### config.mk
export PLATFORM = ihp-sg13g2
export DESIGN_NAME = tlv5638_dac_drv_flat
export DESIGN_NICKNAME = d
export VERILOG_FILES = /design/src/rtl/tlv5638_dac_drv_pkg.sv /design/src/rtl/tlv5638_dac_drv_if.sv /design/src/rtl/tlv5638_dac_drv_spi_shift.sv /design/src/rtl/tlv5638_dac_drv.sv /design/src/flat_wrapper.sv
export SDC_FILE = /design/constraint.sdc
export NUM_CORES = 1
export LEC_CHECK = 0
export ABC_CLOCK_PERIOD_IN_PS = 2800
export BUFFER_PORTS_ARGS = -buffer_cell sg13g2_buf_4
export CAP_MARGIN = 30
export CORE_ASPECT_RATIO = 0.75
export CORE_MARGIN = 20
export CORE_UTILIZATION = 55
export CTS_CLUSTER_DIAMETER = 80
export DETAILED_ROUTE_END_ITERATION = 10
export PLACE_DENSITY_LB_ADDON = 0.05
export SYNTH_ARGS = -nofsm -noshare
export SYNTH_HDL_FRONTEND = slang
export SYNTH_HIERARCHICAL = 1
export SYNTH_SLANG_ARGS = --single-unit
export TNS_END_PERCENT = 1
### constraint.sdc
create_clock -name clk_16M -period 2.8 [get_ports clk_16M]
set_input_delay 0.42 -clock clk_16M [delete_from_list [all_inputs] [get_ports clk_16M]]
set_output_delay 0.42 -clock clk_16M [all_outputs]
set_load 0.02 [all_outputs]
### src/rtl/tlv5638_dac_drv_pkg.sv
// Shared definitions for the TLV5638 dual-DAC driver: frame field
// constants, state encodings and the data-frame builder.
package tlv5638_dac_drv_pkg;

    // R1R0 register-select codes (R1 sits at bit 15, R0 at bit 12)
    localparam logic [1:0] R_BUF   = 2'b01;
    localparam logic [1:0] R_A_UPD = 2'b10;
    localparam logic [1:0] R_CTRL  = 2'b11;

    // Speed-select bit, always set for fast settling
    localparam int unsigned SPD_BIT = 14;

    // Control register: R=11, fast, powered, internal 2.048 V reference
    localparam logic [15:0] CTRL_WORD_DEF = 16'hD002;

    typedef enum logic [2:0] {
        ST_INIT,
        ST_CTRL,
        ST_GAP_C,
        ST_IDLE,
        ST_SEND_B,
        ST_GAP_B,
        ST_SEND_A,
        ST_GAP_A
    } drv_state_t;

    typedef enum logic [2:0] {
        SH_IDLE,
        SH_LEAD,
        SH_HIGH,
        SH_LOW,
        SH_TAIL
    } shift_state_t;

    // Build a 16-bit DAC frame from a register select and an 8-bit sample
    // (sample occupies the top of the 12-bit code, low nibble zero)
    function automatic logic [15:0] mk_frame(input logic [1:0] r, input logic [7:0] code);
        logic [15:0] f;
        f = {r[1], 1'b0, 1'b0, r[0], code, 4'h0};
        f[SPD_BIT] = 1'b1;
        return f;
    endfunction

endpackage

### src/rtl/tlv5638_dac_drv_if.sv
// Sample input and DAC pin bundle for the TLV5638 driver.
interface tlv5638_dac_drv_if;
    logic [15:0] data_i;
    logic        valid_i;
    logic        dac_cs_n;
    logic        dac_sclk;
    logic        dac_din;
    logic        busy;
    logic        upd_o;

    // Upstream side: supplies samples, observes the DAC pins and status
    modport master (
        output data_i, valid_i,
        input  dac_cs_n, dac_sclk, dac_din, busy, upd_o
    );

    // Driver side
    modport slave (
        input  data_i, valid_i,
        output dac_cs_n, dac_sclk, dac_din, busy, upd_o
    );
endinterface

### src/rtl/tlv5638_dac_drv_spi_shift.sv
// One-word 3-wire serialiser: on i_start, frames i_word MSB first with
// FS low, SCLK idling high and DIN changing only on SCLK rising edges.
// o_done is high during the last FS-low cycle.
module dac_spi_shift
    import tlv5638_dac_drv_pkg::*;
#(
    parameter int unsigned HALF_DIV = 2
) (
    input  logic        clk_16M,
    input  logic        rst,
    input  logic        i_start,
    input  logic [15:0] i_word,
    output logic        o_cs_n,
    output logic        o_sclk,
    output logic        o_din,
    output logic        o_done
);

    localparam logic [7:0] HALF_LAST = 8'(HALF_DIV - 1);

    shift_state_t r_state;
    logic [15:0]  r_shreg;
    logic [3:0]   r_bit;
    logic [7:0]   r_half;

    // Frame sequencer: lead cycle, 16 x (high, low) bit phases, tail cycle
    always_ff @(posedge clk_16M or negedge rst) begin
        if (!rst) begin
            r_state <= SH_IDLE;
            r_shreg <= '0;
            r_bit   <= '0;
            r_half  <= '0;
            o_cs_n  <= 1'b1;
            o_sclk  <= 1'b1;
            o_din   <= 1'b0;
            o_done  <= 1'b0;
        end else begin
            o_done <= 1'b0;
            case (r_state)
                SH_IDLE: begin
                    if (i_start) begin
                        r_shreg <= i_word;
                        r_bit   <= 4'd15;
                        r_half  <= '0;
                        o_cs_n  <= 1'b0;
                        o_sclk  <= 1'b1;
                        o_din   <= i_word[15];
                        r_state <= SH_LEAD;
                    end
                end
                SH_LEAD: begin
                    r_half  <= '0;
                    r_state <= SH_HIGH;
                end
                SH_HIGH: begin
                    if (r_half == HALF_LAST) begin
                        r_half  <= '0;
                        o_sclk  <= 1'b0;
                        r_state <= SH_LOW;
                    end else begin
                        r_half <= r_half + 8'd1;
                    end
                end
                SH_LOW: begin
                    if (r_half == HALF_LAST) begin
                        r_half <= '0;
                        o_sclk <= 1'b1;
                        if (r_bit == 4'd0) begin
                            o_done  <= 1'b1;
                            r_state <= SH_TAIL;
                        end else begin
                            r_bit   <= r_bit - 4'd1;
                            o_din   <= r_shreg[14];
                            r_shreg <= {r_shreg[14:0], 1'b0};
                            r_state <= SH_HIGH;
                        end
                    end else begin
                        r_half <= r_half + 8'd1;
                    end
                end
                SH_TAIL: begin
                    o_cs_n  <= 1'b1;
                    o_din   <= 1'b0;
                    r_state <= SH_IDLE;
                end
                default: r_state <= SH_IDLE;
            endcase
        end
    end

endmodule

### src/rtl/tlv5638_dac_drv.sv
// TLV5638 driver top: power-up control write, then one B-buffer write and
// one A-with-update write per received sample, with a one-deep
// latest-wins pending buffer for samples arriving while busy.
module tlv5638_dac_drv
    import tlv5638_dac_drv_pkg::*;
#(
    parameter int unsigned HALF_DIV  = 2,
    parameter int unsigned INIT_WAIT = 1600,
    parameter logic [15:0] CTRL_WORD = CTRL_WORD_DEF,
    parameter int unsigned GAP_CYC   = 4
) (
    input  logic              clk_16M,
    input  logic              rst,
    tlv5638_dac_drv_if.slave  bus
);

    localparam logic [15:0] INIT_LAST = 16'(INIT_WAIT - 1);
    localparam logic [15:0] GAP_LAST  = 16'(GAP_CYC - 1);

    drv_state_t  r_state;
    logic [15:0] r_cnt;
    logic [15:0] r_cur;
    logic [15:0] r_pend;
    logic        r_pend_v;
    logic        r_start;
    logic        r_busy;
    logic        r_upd;

    logic [15:0] w_word;
    logic        w_cs_n;
    logic        w_sclk;
    logic        w_din;
    logic        w_done;

    // Frame offered to the serialiser; r_start is registered together with
    // the state change, so the word is already selected when it is sampled
    always_comb begin
        w_word = CTRL_WORD;
        case (r_state)
            ST_SEND_B: w_word = mk_frame(R_BUF,   r_cur[15:8]);
            ST_SEND_A: w_word = mk_frame(R_A_UPD, r_cur[7:0]);
            default:   w_word = CTRL_WORD;
        endcase
    end

    // Sequencing FSM plus pending-sample capture
    always_ff @(posedge clk_16M or negedge rst) begin
        if (!rst) begin
            r_state  <= ST_INIT;
            r_cnt    <= '0;
            r_cur    <= '0;
            r_pend   <= '0;
            r_pend_v <= 1'b0;
            r_start  <= 1'b0;
            r_busy   <= 1'b1;
            r_upd    <= 1'b0;
        end else begin
            r_start <= 1'b0;
            r_upd   <= 1'b0;
            if (bus.valid_i && (r_state != ST_IDLE)) begin
                r_pend   <= bus.data_i;
                r_pend_v <= 1'b1;
            end
            case (r_state)
                ST_INIT: begin
                    if (r_cnt == INIT_LAST) begin
                        r_cnt   <= '0;
                        r_start <= 1'b1;
                        r_state <= ST_CTRL;
                    end else begin
                        r_cnt <= r_cnt + 16'd1;
                    end
                end
                ST_CTRL: begin
                    if (w_done) begin
                        r_cnt   <= '0;
                        r_state <= ST_GAP_C;
                    end
                end
                ST_GAP_C: begin
                    if (r_cnt == GAP_LAST) begin
                        r_cnt   <= '0;
                        r_busy  <= 1'b0;
                        r_state <= ST_IDLE;
                    end else begin
                        r_cnt <= r_cnt + 16'd1;
                    end
                end
                ST_IDLE: begin
                    // A fresh strobe outranks (and discards) an older pending word
                    if (bus.valid_i) begin
                        r_cur    <= bus.data_i;
                        r_pend_v <= 1'b0;
                        r_start  <= 1'b1;
                        r_busy   <= 1'b1;
                        r_state  <= ST_SEND_B;
                    end else if (r_pend_v) begin
                        r_cur    <= r_pend;
                        r_pend_v <= 1'b0;
                        r_start  <= 1'b1;
                        r_busy   <= 1'b1;
                        r_state  <= ST_SEND_B;
                    end
                end
                ST_SEND_B: begin
                    if (w_done) begin
                        r_cnt   <= '0;
                        r_state <= ST_GAP_B;
                    end
                end
                ST_GAP_B: begin
                    if (r_cnt == GAP_LAST) begin
                        r_cnt   <= '0;
                        r_start <= 1'b1;
                        r_state <= ST_SEND_A;
                    end else begin
                        r_cnt <= r_cnt + 16'd1;
                    end
                end
                ST_SEND_A: begin
                    if (w_done) begin
                        r_cnt   <= '0;
                        r_upd   <= 1'b1;
                        r_state <= ST_GAP_A;
                    end
                end
                ST_GAP_A: begin
                    if (r_cnt == GAP_LAST) begin
                        r_cnt   <= '0;
                        r_busy  <= 1'b0;
                        r_state <= ST_IDLE;
                    end else begin
                        r_cnt <= r_cnt + 16'd1;
                    end
                end
                default: r_state <= ST_INIT;
            endcase
        end
    end

    dac_spi_shift #(
        .HALF_DIV (HALF_DIV)
    ) u_shift (
        .clk_16M (clk_16M),
        .rst     (rst),
        .i_start (r_start),
        .i_word  (w_word),
        .o_cs_n  (w_cs_n),
        .o_sclk  (w_sclk),
        .o_din   (w_din),
        .o_done  (w_done)
    );

    assign bus.dac_cs_n = w_cs_n;
    assign bus.dac_sclk = w_sclk;
    assign bus.dac_din  = w_din;
    assign bus.busy     = r_busy;
    assign bus.upd_o    = r_upd;

endmodule

### src/flat_wrapper.sv
// flat-port wrapper written by rule: the top's interface ports become plain ports
module tlv5638_dac_drv_flat import tlv5638_dac_drv_pkg::*;
#(
    parameter int unsigned HALF_DIV  = 2,
    parameter int unsigned INIT_WAIT = 1600,
    parameter logic [15:0] CTRL_WORD = CTRL_WORD_DEF,
    parameter int unsigned GAP_CYC   = 4
)
  (clk_16M, rst, bus_data_i, bus_valid_i, bus_dac_cs_n, bus_dac_sclk, bus_dac_din, bus_busy, bus_upd_o);
  tlv5638_dac_drv_if bus_i ();
  input  logic clk_16M;
  input  logic rst;
  input wire logic [$bits(bus_i.data_i)-1:0] bus_data_i;
  input wire logic [$bits(bus_i.valid_i)-1:0] bus_valid_i;
  output wire logic [$bits(bus_i.dac_cs_n)-1:0] bus_dac_cs_n;
  output wire logic [$bits(bus_i.dac_sclk)-1:0] bus_dac_sclk;
  output wire logic [$bits(bus_i.dac_din)-1:0] bus_dac_din;
  output wire logic [$bits(bus_i.busy)-1:0] bus_busy;
  output wire logic [$bits(bus_i.upd_o)-1:0] bus_upd_o;
  assign bus_i.data_i = bus_data_i;
  assign bus_i.valid_i = bus_valid_i;
  assign bus_dac_cs_n = bus_i.dac_cs_n;
  assign bus_dac_sclk = bus_i.dac_sclk;
  assign bus_dac_din = bus_i.dac_din;
  assign bus_busy = bus_i.busy;
  assign bus_upd_o = bus_i.upd_o;
  tlv5638_dac_drv #(.HALF_DIV(HALF_DIV), .INIT_WAIT(INIT_WAIT), .CTRL_WORD(CTRL_WORD), .GAP_CYC(GAP_CYC)) u_core (.clk_16M(clk_16M), .rst(rst), .bus(bus_i));
endmodule
==> flow_metrics.env, run 1 <==
export IMPL_synth_distinct_cells=37
export IMPL_cts_resized=0
export IMPL_ctsLongestPathBuffers=2
export IMPL_taps=0
export IMPL_tightest_slew_ns=0.408
export IMPL_wirelength_um=13500
export IMPL_syn_area_per_cell_um2=17.8
export IMPL_drive_above_1_share_pct=8.82
export IMPL_crit_slowest_cell="a22oi_1"
export IMPL_initialDrtViolationCount=159
export IMPL_powerDensity_mw_per_mm2=416
export IMPL_hp_class="reg -> reg"
export IMPL_setup_violations=0
export IMPL_io_buffers=23
export IMPL_layout_min_cycle_time_ns=1.48
export IMPL_worstSetupPathType="reg -> reg"
export IMPL_synth_seq_cells=89
export IMPL_cp_max_fo=8
export IMPL_cap_violations=0
export IMPL_fp_coreArea_mm2=0.0145
export IMPL_cp_start_kind="register"
export IMPL_cts_hold_fix_buffers=0
export IMPL_final_util_pct=65.6
export IMPL_core_rowCount=27
export IMPL_drc=0
export IMPL_leakage_nw=369
export IMPL_violations="fanout limit"
export IMPL_chipHeight_um=146
export IMPL_hp_start="u_core/u_shift/o_cs_n"
export IMPL_fin_setup_tns_ns=0
export IMPL_vias=3430
export IMPL_skew_ns=0.00661
export IMPL_timing_rr_start="u_core/r_state[0]"
export IMPL_required_ns=2.97
export IMPL_relSlewSlack_pct=83.7
export IMPL_clkSinkCount=89
export IMPL_grt_max_degree=17
export IMPL_clock_fmax_ghz=0.678
export IMPL_pin_count=24
export IMPL_htreeDepth=4
export IMPL_critPathLaunch="u_core/r_state[0]"
export IMPL_worstPathArrival_ns=1.65
export IMPL_worstHoldPathCells=2
export IMPL_end_kind="register"
export IMPL_antenna_found_initial=0
export IMPL_floorplan_initialDensity_pct=57.5
export IMPL_grt_pass1_wl_um=21800
export IMPL_wl_per_cell_um=25.4
export IMPL_ir_drop_v=0.00831
export IMPL_finalCritPeriodShare_pct=52.7
export IMPL_cp_common_cell="buf_1"
export IMPL_outcome="finished, violations left"
export IMPL_r2r_cells=7
export IMPL_dieArea_mm2=0.0267
export IMPL_cts_tree="built"
export IMPL_max_stage_delay_ns=0.26
export IMPL_hold_viol=0
export IMPL_overflow=0
export IMPL_yosys_warnings=5
export IMPL_place_gp_congestion=0.496
export IMPL_clock_latency_ns=0.29
export IMPL_slew_viol_final=0
export IMPL_groute_usage_overall_pct=6.94
export IMPL_fp_dieW_um=182
export IMPL_numCtsBuffers=17
export IMPL_fin_nets=547
export IMPL_fillers=720
export IMPL_dr_pass1_iters=4
export IMPL_path_cells="buf_1 -> nor2b_1 -> a22oi_1 -> buf_1 -> nand2b_1 -> nor2_1 -> mux2_1"
export IMPL_area_growth_pct=14.1
export IMPL_cts_root_buf="buf_8"
export IMPL_avgViaCountPerCell=6.44
export IMPL_drv_fanout=1
export IMPL_drt_antenna_violating_nets=0
export IMPL_synth_cells=466
export IMPL_yosysSeqAreaShare_pct=52.4
export IMPL_cts_setup_buffers=0
export IMPL_antenna_diode_count=0
export IMPL_grt_pass1_vias=3621
export IMPL_hpwlAfterDp_um=10100
export IMPL_clk_pin_slew_worst_paths_ns=0.03
export IMPL_rsz0062_at_grt="no"
export IMPL_synth_area_mm2=0.00831
layout make-up:
type | instances | area (um2) | share of cell area [%]
flip-flops and latches | 89 | 4360 | 46.0
repair buffers | 64 | 631 | 6.66
multi-input cells | 337 | 3600 | 37.9
clock inverters | 7 | 38.1 | 0.402
inverters | 14 | 76.2 | 0.803
tie cells | 5 | 36.3 | 0.382
clock buffers | 17 | 749 | 7.90
final timing paths:
path / end / slack (ns)
max in group asynchronous: u_core/r_cur[13] / 1.71
min in group asynchronous: u_core/r_cnt[11] / 0.50
max reg2reg: u_core/r_cnt[5] / 1.32
max: u_core/r_cnt[5] / 1.32
min reg2reg: u_core/u_shift/o_cs_n / 0.29
min: u_core/u_shift/o_cs_n / 0.29
cells in the final DEF (no fill, tap or decap), types with 2 or more instances in the layout:
master    instances
a21o_1            6
a21oi_1          55
a221oi_1          5
a22oi_1           5
and2_1            9
and4_1            5
buf_1            41
buf_16           16
buf_4            23
dfrbpq_1         89
inv_1            21
mux2_1           47
nand2_1          39
nand2b_1          8
nand3_1           9
nand3b_1          4
nand4_1           7
nor2_1           51
nor2b_1          22
nor3_1            8
nor3_2            2
nor4_1            8
o21ai_1          17
or2_1             3
or3_1             5
or4_1             2
tielo             4
xnor2_1           6
xor2_1            8
state kept, by name, summed over array words and instances (netlist names), 3 cells and up:
signal / count
u_core/u_shift/r_half: 8
u_core/r_cur: 16
u_core/u_shift/r_state: 3
u_core/r_pend: 16
u_core/r_cnt: 16
u_core/u_shift/r_bit: 4
u_core/u_shift/r_shreg: 15
u_core/r_state: 3
report_power, final:
group / internal [mW] / switching [mW] / total (mW)
clock: 0.861 / 0.395 / 1.26
combinational: 0.246 / 0.326 / 0.572
sequential: 2.01 / 0.107 / 2.12
total: 3.12 / 0.828 / 3.94
worst max-delay path, delay by kind of cell, from the launching register on:
| kind | cells | cell delay [ns] |
|---|---|---|
| AOI/OAI and AO/OA | 1 | 0.26 |
| and+or+nand+nor | 3 | 0.35 |
| muxes | 1 | 0.18 |
| buffers and inverters | 2 | 0.38 |
| DFF | 1 | 0.18 |
synthesized netlist by cell type:
cell type / number / area (um2)
tielo: 1 / 7.26
tiehi: 1 / 7.26
nor2_1: 51 / 370
a22oi_1: 5 / 54.2
nor4_2: 1 / 21.8
or3_1: 5 / 63.5
nand4_1: 7 / 76.2
nand3b_1: 4 / 50.8
nor3_2: 2 / 32.7
and3_1: 1 / 12.7
or4_1: 2 / 29.0
a221oi_1: 5 / 72.6
nand2b_2: 1 / 14.5
nor2b_2: 1 / 12.7
nor2b_1: 22 / 200
nand2_1: 39 / 283
or2_2: 1 / 10.9
xnor2_1: 6 / 87.1
buf_8: 3 / 70.8
and4_1: 5 / 72.6
mux2_1: 47 / 853
or2_1: 3 / 27.2
buf_2: 3 / 27.2
and2_1: 9 / 81.6
nor4_1: 8 / 87.1
a21oi_1: 55 / 499
dfrbpq_1: 89 / 4360
inv_1: 14 / 76.2
nand2b_1: 8 / 72.6
nand3_1: 9 / 81.6
buf_16: 1 / 45.4
nor2_2: 1 / 10.9
buf_1: 17 / 123
a21o_1: 6 / 76.2
nor3_1: 8 / 72.6
o21ai_1: 17 / 154
xor2_1: 8 / 116
routing by layer:
metal   track usage (%)  share of wire, %  up-vias  routed length (um)
Metal2             15.8                49     1585                6680
Metal4                0               1.2        0                 156
Metal5                0                 0        -                   0
Metal3             12.3                49       41                6680
Metal1                -                 -     1804                   -
kinds of logic after synthesis:
group	share of synthesized area [%]
other cells	0.175
xor+xnor	2.44
flops	52.4
simple gates	20.3
mux	10.3
compound gates	10.3
buf+inv	4.12
through the flow:
step	setup WS (ns)	instance area, um2	instances	power [mW]	hold WS [ns]
CTS	1.33	9490	533	3.96	0.295
global route	1.24	9490	533	4.09	0.311
floorplan	1.56	8340	469	2.53	0.269
global placement	1.37	8700	509	2.68	0.284
detailed placement	1.32	8700	509	2.70	0.287
finish	1.32	9490	533	3.94	0.291
No activity file was read; power rests on OpenSTA's default activity.
==> run 2, diff against run 1 <==
--- a/config.mk
+++ b/config.mk
@@ -5,7 +5,7 @@
 export SDC_FILE = /design/constraint.sdc
 export NUM_CORES = 1
 export LEC_CHECK = 0
-export ABC_CLOCK_PERIOD_IN_PS = 2800
+export ABC_CLOCK_PERIOD_IN_PS = 1300
 export BUFFER_PORTS_ARGS = -buffer_cell sg13g2_buf_4
 export CAP_MARGIN = 30
 export CORE_ASPECT_RATIO = 0.75
==> constraint.sdc (replaced) <==
create_clock -name clk_16M -period 1.3 [get_ports clk_16M]
set_input_delay 0.195 -clock clk_16M [delete_from_list [all_inputs] [get_ports clk_16M]]
set_output_delay 0.195 -clock clk_16M [all_outputs]
set_load 0.02 [all_outputs]
==> flow_metrics.env, run 2 (synthesis results as in run 1) <==
export IMPL_worstPathArrival_ns=1.40
export IMPL_ctsLongestPathBuffers=2
export IMPL_place_gp_congestion=0.497
export IMPL_clock_latency_ns=0.29
export IMPL_fin_setup_tns_ns=0
export IMPL_overflow=0
export IMPL_hp_class="in -> async"
export IMPL_dieArea_mm2=0.0267
export IMPL_required_ns=1.48
export IMPL_drv_fanout=1
export IMPL_wirelength_um=13700
export IMPL_power_mw=8.57
export IMPL_layout_commonest_cell="dfrbpq_1"
export IMPL_clkSinkCount=89
export IMPL_area_growth_pct=17.2
export IMPL_place_area_mm2=0.00893
export IMPL_clk_pin_slew_worst_paths_ns=0.03
export IMPL_tightest_slew_ns=0.386
export IMPL_fp_dieW_um=182
export IMPL_hold_viol=0
export IMPL_pin_count=24
export IMPL_antenna_found_initial=0
export IMPL_violations="fanout limit"
export IMPL_relSlewSlack_pct=84.6
export IMPL_numCtsBuffers=17
export IMPL_worstSetupPathType="reg -> reg"
export IMPL_fillers=693
export IMPL_cts_root_buf="buf_8"
export IMPL_avgViaCountPerCell=6.29
export IMPL_fp_coreArea_mm2=0.0145
export IMPL_drive_above_1_share_pct=9.95
export IMPL_floorplan_initialDensity_pct=57.5
export IMPL_setup_violations=0
export IMPL_post_place_ws_ns=0.0642
export IMPL_dr_pass1_iters=4
export IMPL_clock_fmax_ghz=0.819
export IMPL_initialDrtViolationCount=168
export IMPL_end_kind="register"
export IMPL_reg_largest_list="u_core/r_cnt (16), u_core/r_cur (16), u_core/r_pend (16)"
export IMPL_leakage_nw=359
export IMPL_layout_min_cycle_time_ns=1.22
export IMPL_groute_usage_overall_pct=7.12
export IMPL_antenna_diode_count=0
export IMPL_cp_start_kind="register"
export IMPL_cts_hold_fix_buffers=0
export IMPL_skew_ns=0.00748
export IMPL_rsz0062_at_grt="no"
export IMPL_hold_slack_ns=0.0984
export IMPL_wl_per_cell_um=24.3
export IMPL_fin_nets=577
export IMPL_finalWorstSetupSlack_ns=0.0783
export IMPL_chipHeight_um=146
export IMPL_drt_antenna_violating_nets=0
export IMPL_powerDensity_mw_per_mm2=880
export IMPL_htreeDepth=4
export IMPL_fin_area_mm2=0.00975
export IMPL_taps=0
export IMPL_hpwlAfterDp_um=10000
export IMPL_cts_tree="built"
export IMPL_slew_viol_final=0
export IMPL_core_rowCount=27
export IMPL_final_cell_mix="dfrbpq_1, buf_1, a21oi_1"
export IMPL_ir_drop_v=0.0130
export IMPL_io_buffers=23
export IMPL_grt_pass1_wl_um=22200
export IMPL_drc=0
export IMPL_vias=3540
export IMPL_grt_pass1_vias=3680
export IMPL_grt_max_degree=17
export IMPL_cap_violations=0
export IMPL_finalCritPeriodShare_pct=94.0
export IMPL_cp_max_fo=7
export IMPL_outcome="finished, violations left"
[run 2: timing repair]
item | 4_1_cts | 5_1_grt
endpoints found under the hold margin | 0 | 0
setup buffers | 0 | 4
gates resized for setup | 0 | 0
setup endpoints to repair | 0 | 15
[run 2: area by class of cell]
| cell class | instances | area (um2) | area share, % |
|---|---|---|---|
| clock inverters | 7 | 38.1 | 0.391 |
| tie cells | 5 | 36.3 | 0.372 |
| inverters | 14 | 76.2 | 0.782 |
| clock buffers | 17 | 749 | 7.69 |
| flip-flops and latches | 89 | 4360 | 44.7 |
| multi-input cells | 337 | 3600 | 36.9 |
| repair buffers | 94 | 891 | 9.14 |
[run 2: worst paths after layout]
kind                                             from                   endpoint  slack [ns]  cells after the start
min in group clk_16M                    bus_data_i[0]           u_core/r_pend[0]        0.10                      2
worst max register to register      u_core/r_state[2]            u_core/r_cnt[5]        0.08                      6
worst min register to register  u_core/u_shift/o_cs_n      u_core/u_shift/o_cs_n        0.29                      2
worst max-delay path                u_core/r_state[2]            u_core/r_cnt[5]        0.08                      6
max in group asynchronous                         rst  u_core/u_shift/r_shreg[5]        0.75                      3
worst min-delay path                              rst            u_core/r_cnt[9]         0.1                      1
[run 2: worst max-delay path, stage by stage, from the launching register on]
cell	delay (ns)
dfrbpq_1	0.19
nor2b_1	0.10
a22oi_1	0.26
buf_2	0.20
nand2b_1	0.11
nor2_1	0.08
mux2_1	0.17
[run 2: stage by stage]
stage	std cells	utilization (%)
finish	563	67.4
global route	563	67.4
CTS	559	67.2
detailed placement	535	61.8
global placement	535	61.8
floorplan	469	-
[run 2: routing by layer]
layer,share of wire (%),wire [um],vias up,GRT usage (%)
Metal1,-,-,1874,-
Metal2,49,6640,1628,15.7
Metal3,50,6870,38,12.9
Metal4,1.0,142,0,0.119
Metal5,0,0,-,0
[run 2: where the power goes]
part | internal [mW] | switching (mW)
sequential | 4.33 | 0.217
combinational | 0.576 | 0.747
clock | 1.86 | 0.848
==> run 3, diff against run 2 <==
--- a/config.mk
+++ b/config.mk
@@ -14,6 +14,7 @@
 export CTS_CLUSTER_DIAMETER = 80
 export DETAILED_ROUTE_END_ITERATION = 10
 export PLACE_DENSITY_LB_ADDON = 0.05
+export REMOVE_ABC_BUFFERS = 1
 export SYNTH_ARGS = -nofsm -noshare
 export SYNTH_HDL_FRONTEND = slang
 export SYNTH_HIERARCHICAL = 1
==> flow_metrics.env, run 3 (synthesis results as in run 1) <==
export IMPL_hold_viol=0
export IMPL_required_ns=1.47
export IMPL_ir_drop_v=0.00930
export IMPL_layout_commonest_cell="dfrbpq_1"
export IMPL_avgViaCountPerCell=6.31
export IMPL_max_stage_delay_ns=0.23
export IMPL_chipHeight_um=146
export IMPL_leakage_nw=363
export IMPL_tightest_slew_ns=0.348
export IMPL_slew_viol_final=0
export IMPL_ctsLongestPathBuffers=2
export IMPL_cts_root_buf="buf_8"
export IMPL_cts_setup_buffers=0
export IMPL_drc=0
export IMPL_fin_setup_tns_ns=0
export IMPL_skew_ns=0.00772
export IMPL_cts_hold_fix_buffers=0
export IMPL_fp_dieW_um=182
export IMPL_relSlewSlack_pct=86.1
export IMPL_worstSetupPathType="reg -> reg"
export IMPL_floorplan_initialDensity_pct=57.5
export IMPL_end_kind="register"
export IMPL_crit_slowest_cell="or4_1"
export IMPL_cts_resized=0
export IMPL_cts_tree="built"
export IMPL_antenna_diode_count=0
export IMPL_drt_antenna_violating_nets=0
export IMPL_rsz0062_at_grt="no"
export IMPL_cap_violations=0
export IMPL_dieArea_mm2=0.0267
export IMPL_cp_top_family="simple AND/OR/NAND/NOR gates"
export IMPL_power_mw=8.58
export IMPL_worstPathArrival_ns=1.38
export IMPL_dr_pass1_iters=4
export IMPL_path_cells="or4_1 -> nor4_2 -> a21o_1 -> buf_8 -> mux2_1"
export IMPL_cp_num_buf_inv=1
export IMPL_pin_count=24
export IMPL_drt_metal2_wl_um=6890
export IMPL_violations="fanout limit"
export IMPL_wl_per_cell_um=24.2
export IMPL_initialDrtViolationCount=138
export IMPL_clk_pin_slew_worst_paths_ns=0.03
export IMPL_clkSinkCount=89
export IMPL_fin_nets=570
export IMPL_wirelength_um=13400
export IMPL_io_buffers=23
export IMPL_antenna_found_initial=0
export IMPL_cp_max_fo=8
export IMPL_grt_pass1_vias=3637
export IMPL_groute_usage_overall_pct=7.08
export IMPL_hp_class="in -> reg"
export IMPL_numCtsBuffers=17
export IMPL_cp_start_kind="register"
export IMPL_outcome="finished, violations left"
export IMPL_clock_latency_ns=0.29
export IMPL_wl_metal4_um=215
export IMPL_final_cell_mix="dfrbpq_1, a21oi_1, nor2_1"
export IMPL_layout_min_cycle_time_ns=1.21
export IMPL_area_growth_pct=17.0
export IMPL_taps=0
export IMPL_powerDensity_mw_per_mm2=882
export IMPL_wl_metal3_um=6340
export IMPL_drv_fanout=1
export IMPL_hpwlAfterDp_um=10000
export IMPL_grt_pass1_wl_um=22300
export IMPL_finalCritPeriodShare_pct=92.9
export IMPL_htreeDepth=4
export IMPL_reg_largest_list="u_core/r_cnt (16), u_core/r_cur (16), u_core/r_pend (16)"
export IMPL_fp_coreArea_mm2=0.0145
export IMPL_top_layer="Metal4"
export IMPL_overflow=0
export IMPL_vias=3511
export IMPL_grt_max_degree=17
export IMPL_drive_above_1_share_pct=11.9
export IMPL_clock_fmax_ghz=0.828
export IMPL_place_gp_congestion=0.480
export IMPL_setup_violations=0
export IMPL_core_rowCount=27
## run 3: cell count changes in the layout (fill, tap and decap cells not counted), sizes merged
cell / before / now
buf: 111 / 104
## run 3: metal layers
layer / vias to the layer above / GRT usage [%]
Metal1: 1864 / -
Metal3: 47 / 12.0
Metal5: - / 0
Metal4: 0 / 0
Metal2: 1600 / 16.8
## run 3: where the power goes
group / internal, mW / switching [mW]
clock network: 1.86 / 0.850
logic: 0.591 / 0.765
registers: 4.33 / 0.189
total: 6.77 / 1.80
## run 3: cell type report
type,instances,area (um2)
Clock buffer,17,749
Multi-Input combinational cell,337,3600
Timing Repair Buffer,87,865
Inverter,14,76.2
Fill cell,686,4730
Clock inverter,7,38.1
Tie cell,5,36.3
Sequential cell,89,4360
## run 3: path summary, 6_finish.rpt
| path | from | end | slack (ns) | cells past startpoint |
|---|---|---|---|---|
| setup / recovery | u_core/u_shift/r_half[6] | u_core/u_shift/r_shreg[1] | 0.09 | 5 |
| hold / removal | bus_data_i[7] | u_core/r_pend[7] | 0.1 | 2 |
| setup reg to reg | u_core/u_shift/r_half[6] | u_core/u_shift/r_shreg[1] | 0.09 | 5 |
| hold reg to reg | u_core/r_cur[11] | u_core/r_cur[11] | 0.30 | 2 |
| max in group asynchronous | rst | u_core/r_state[2] | 0.64 | 4 |
| min in group asynchronous | rst | u_core/u_shift/r_half[2] | 0.13 | 1 |
## run 3: through the flow
stage / hold slack, ns / cell area, um2 / setup slack (ns) / instances / util [%]
final: 0.0960 / 9730 / 0.0923 / 556 / 67.3
after floorplan: 0.269 / 8070 / -0.571 / 445 / -
after detailed placement: 0.289 / 8930 / 0.0614 / 532 / 61.8
after CTS: 0.0804 / 9710 / 0.0643 / 556 / 67.2
after global placement: 0.283 / 8920 / 0.104 / 531 / 61.7
after global routing: 0.0726 / 9730 / 0.00244 / 556 / 67.3
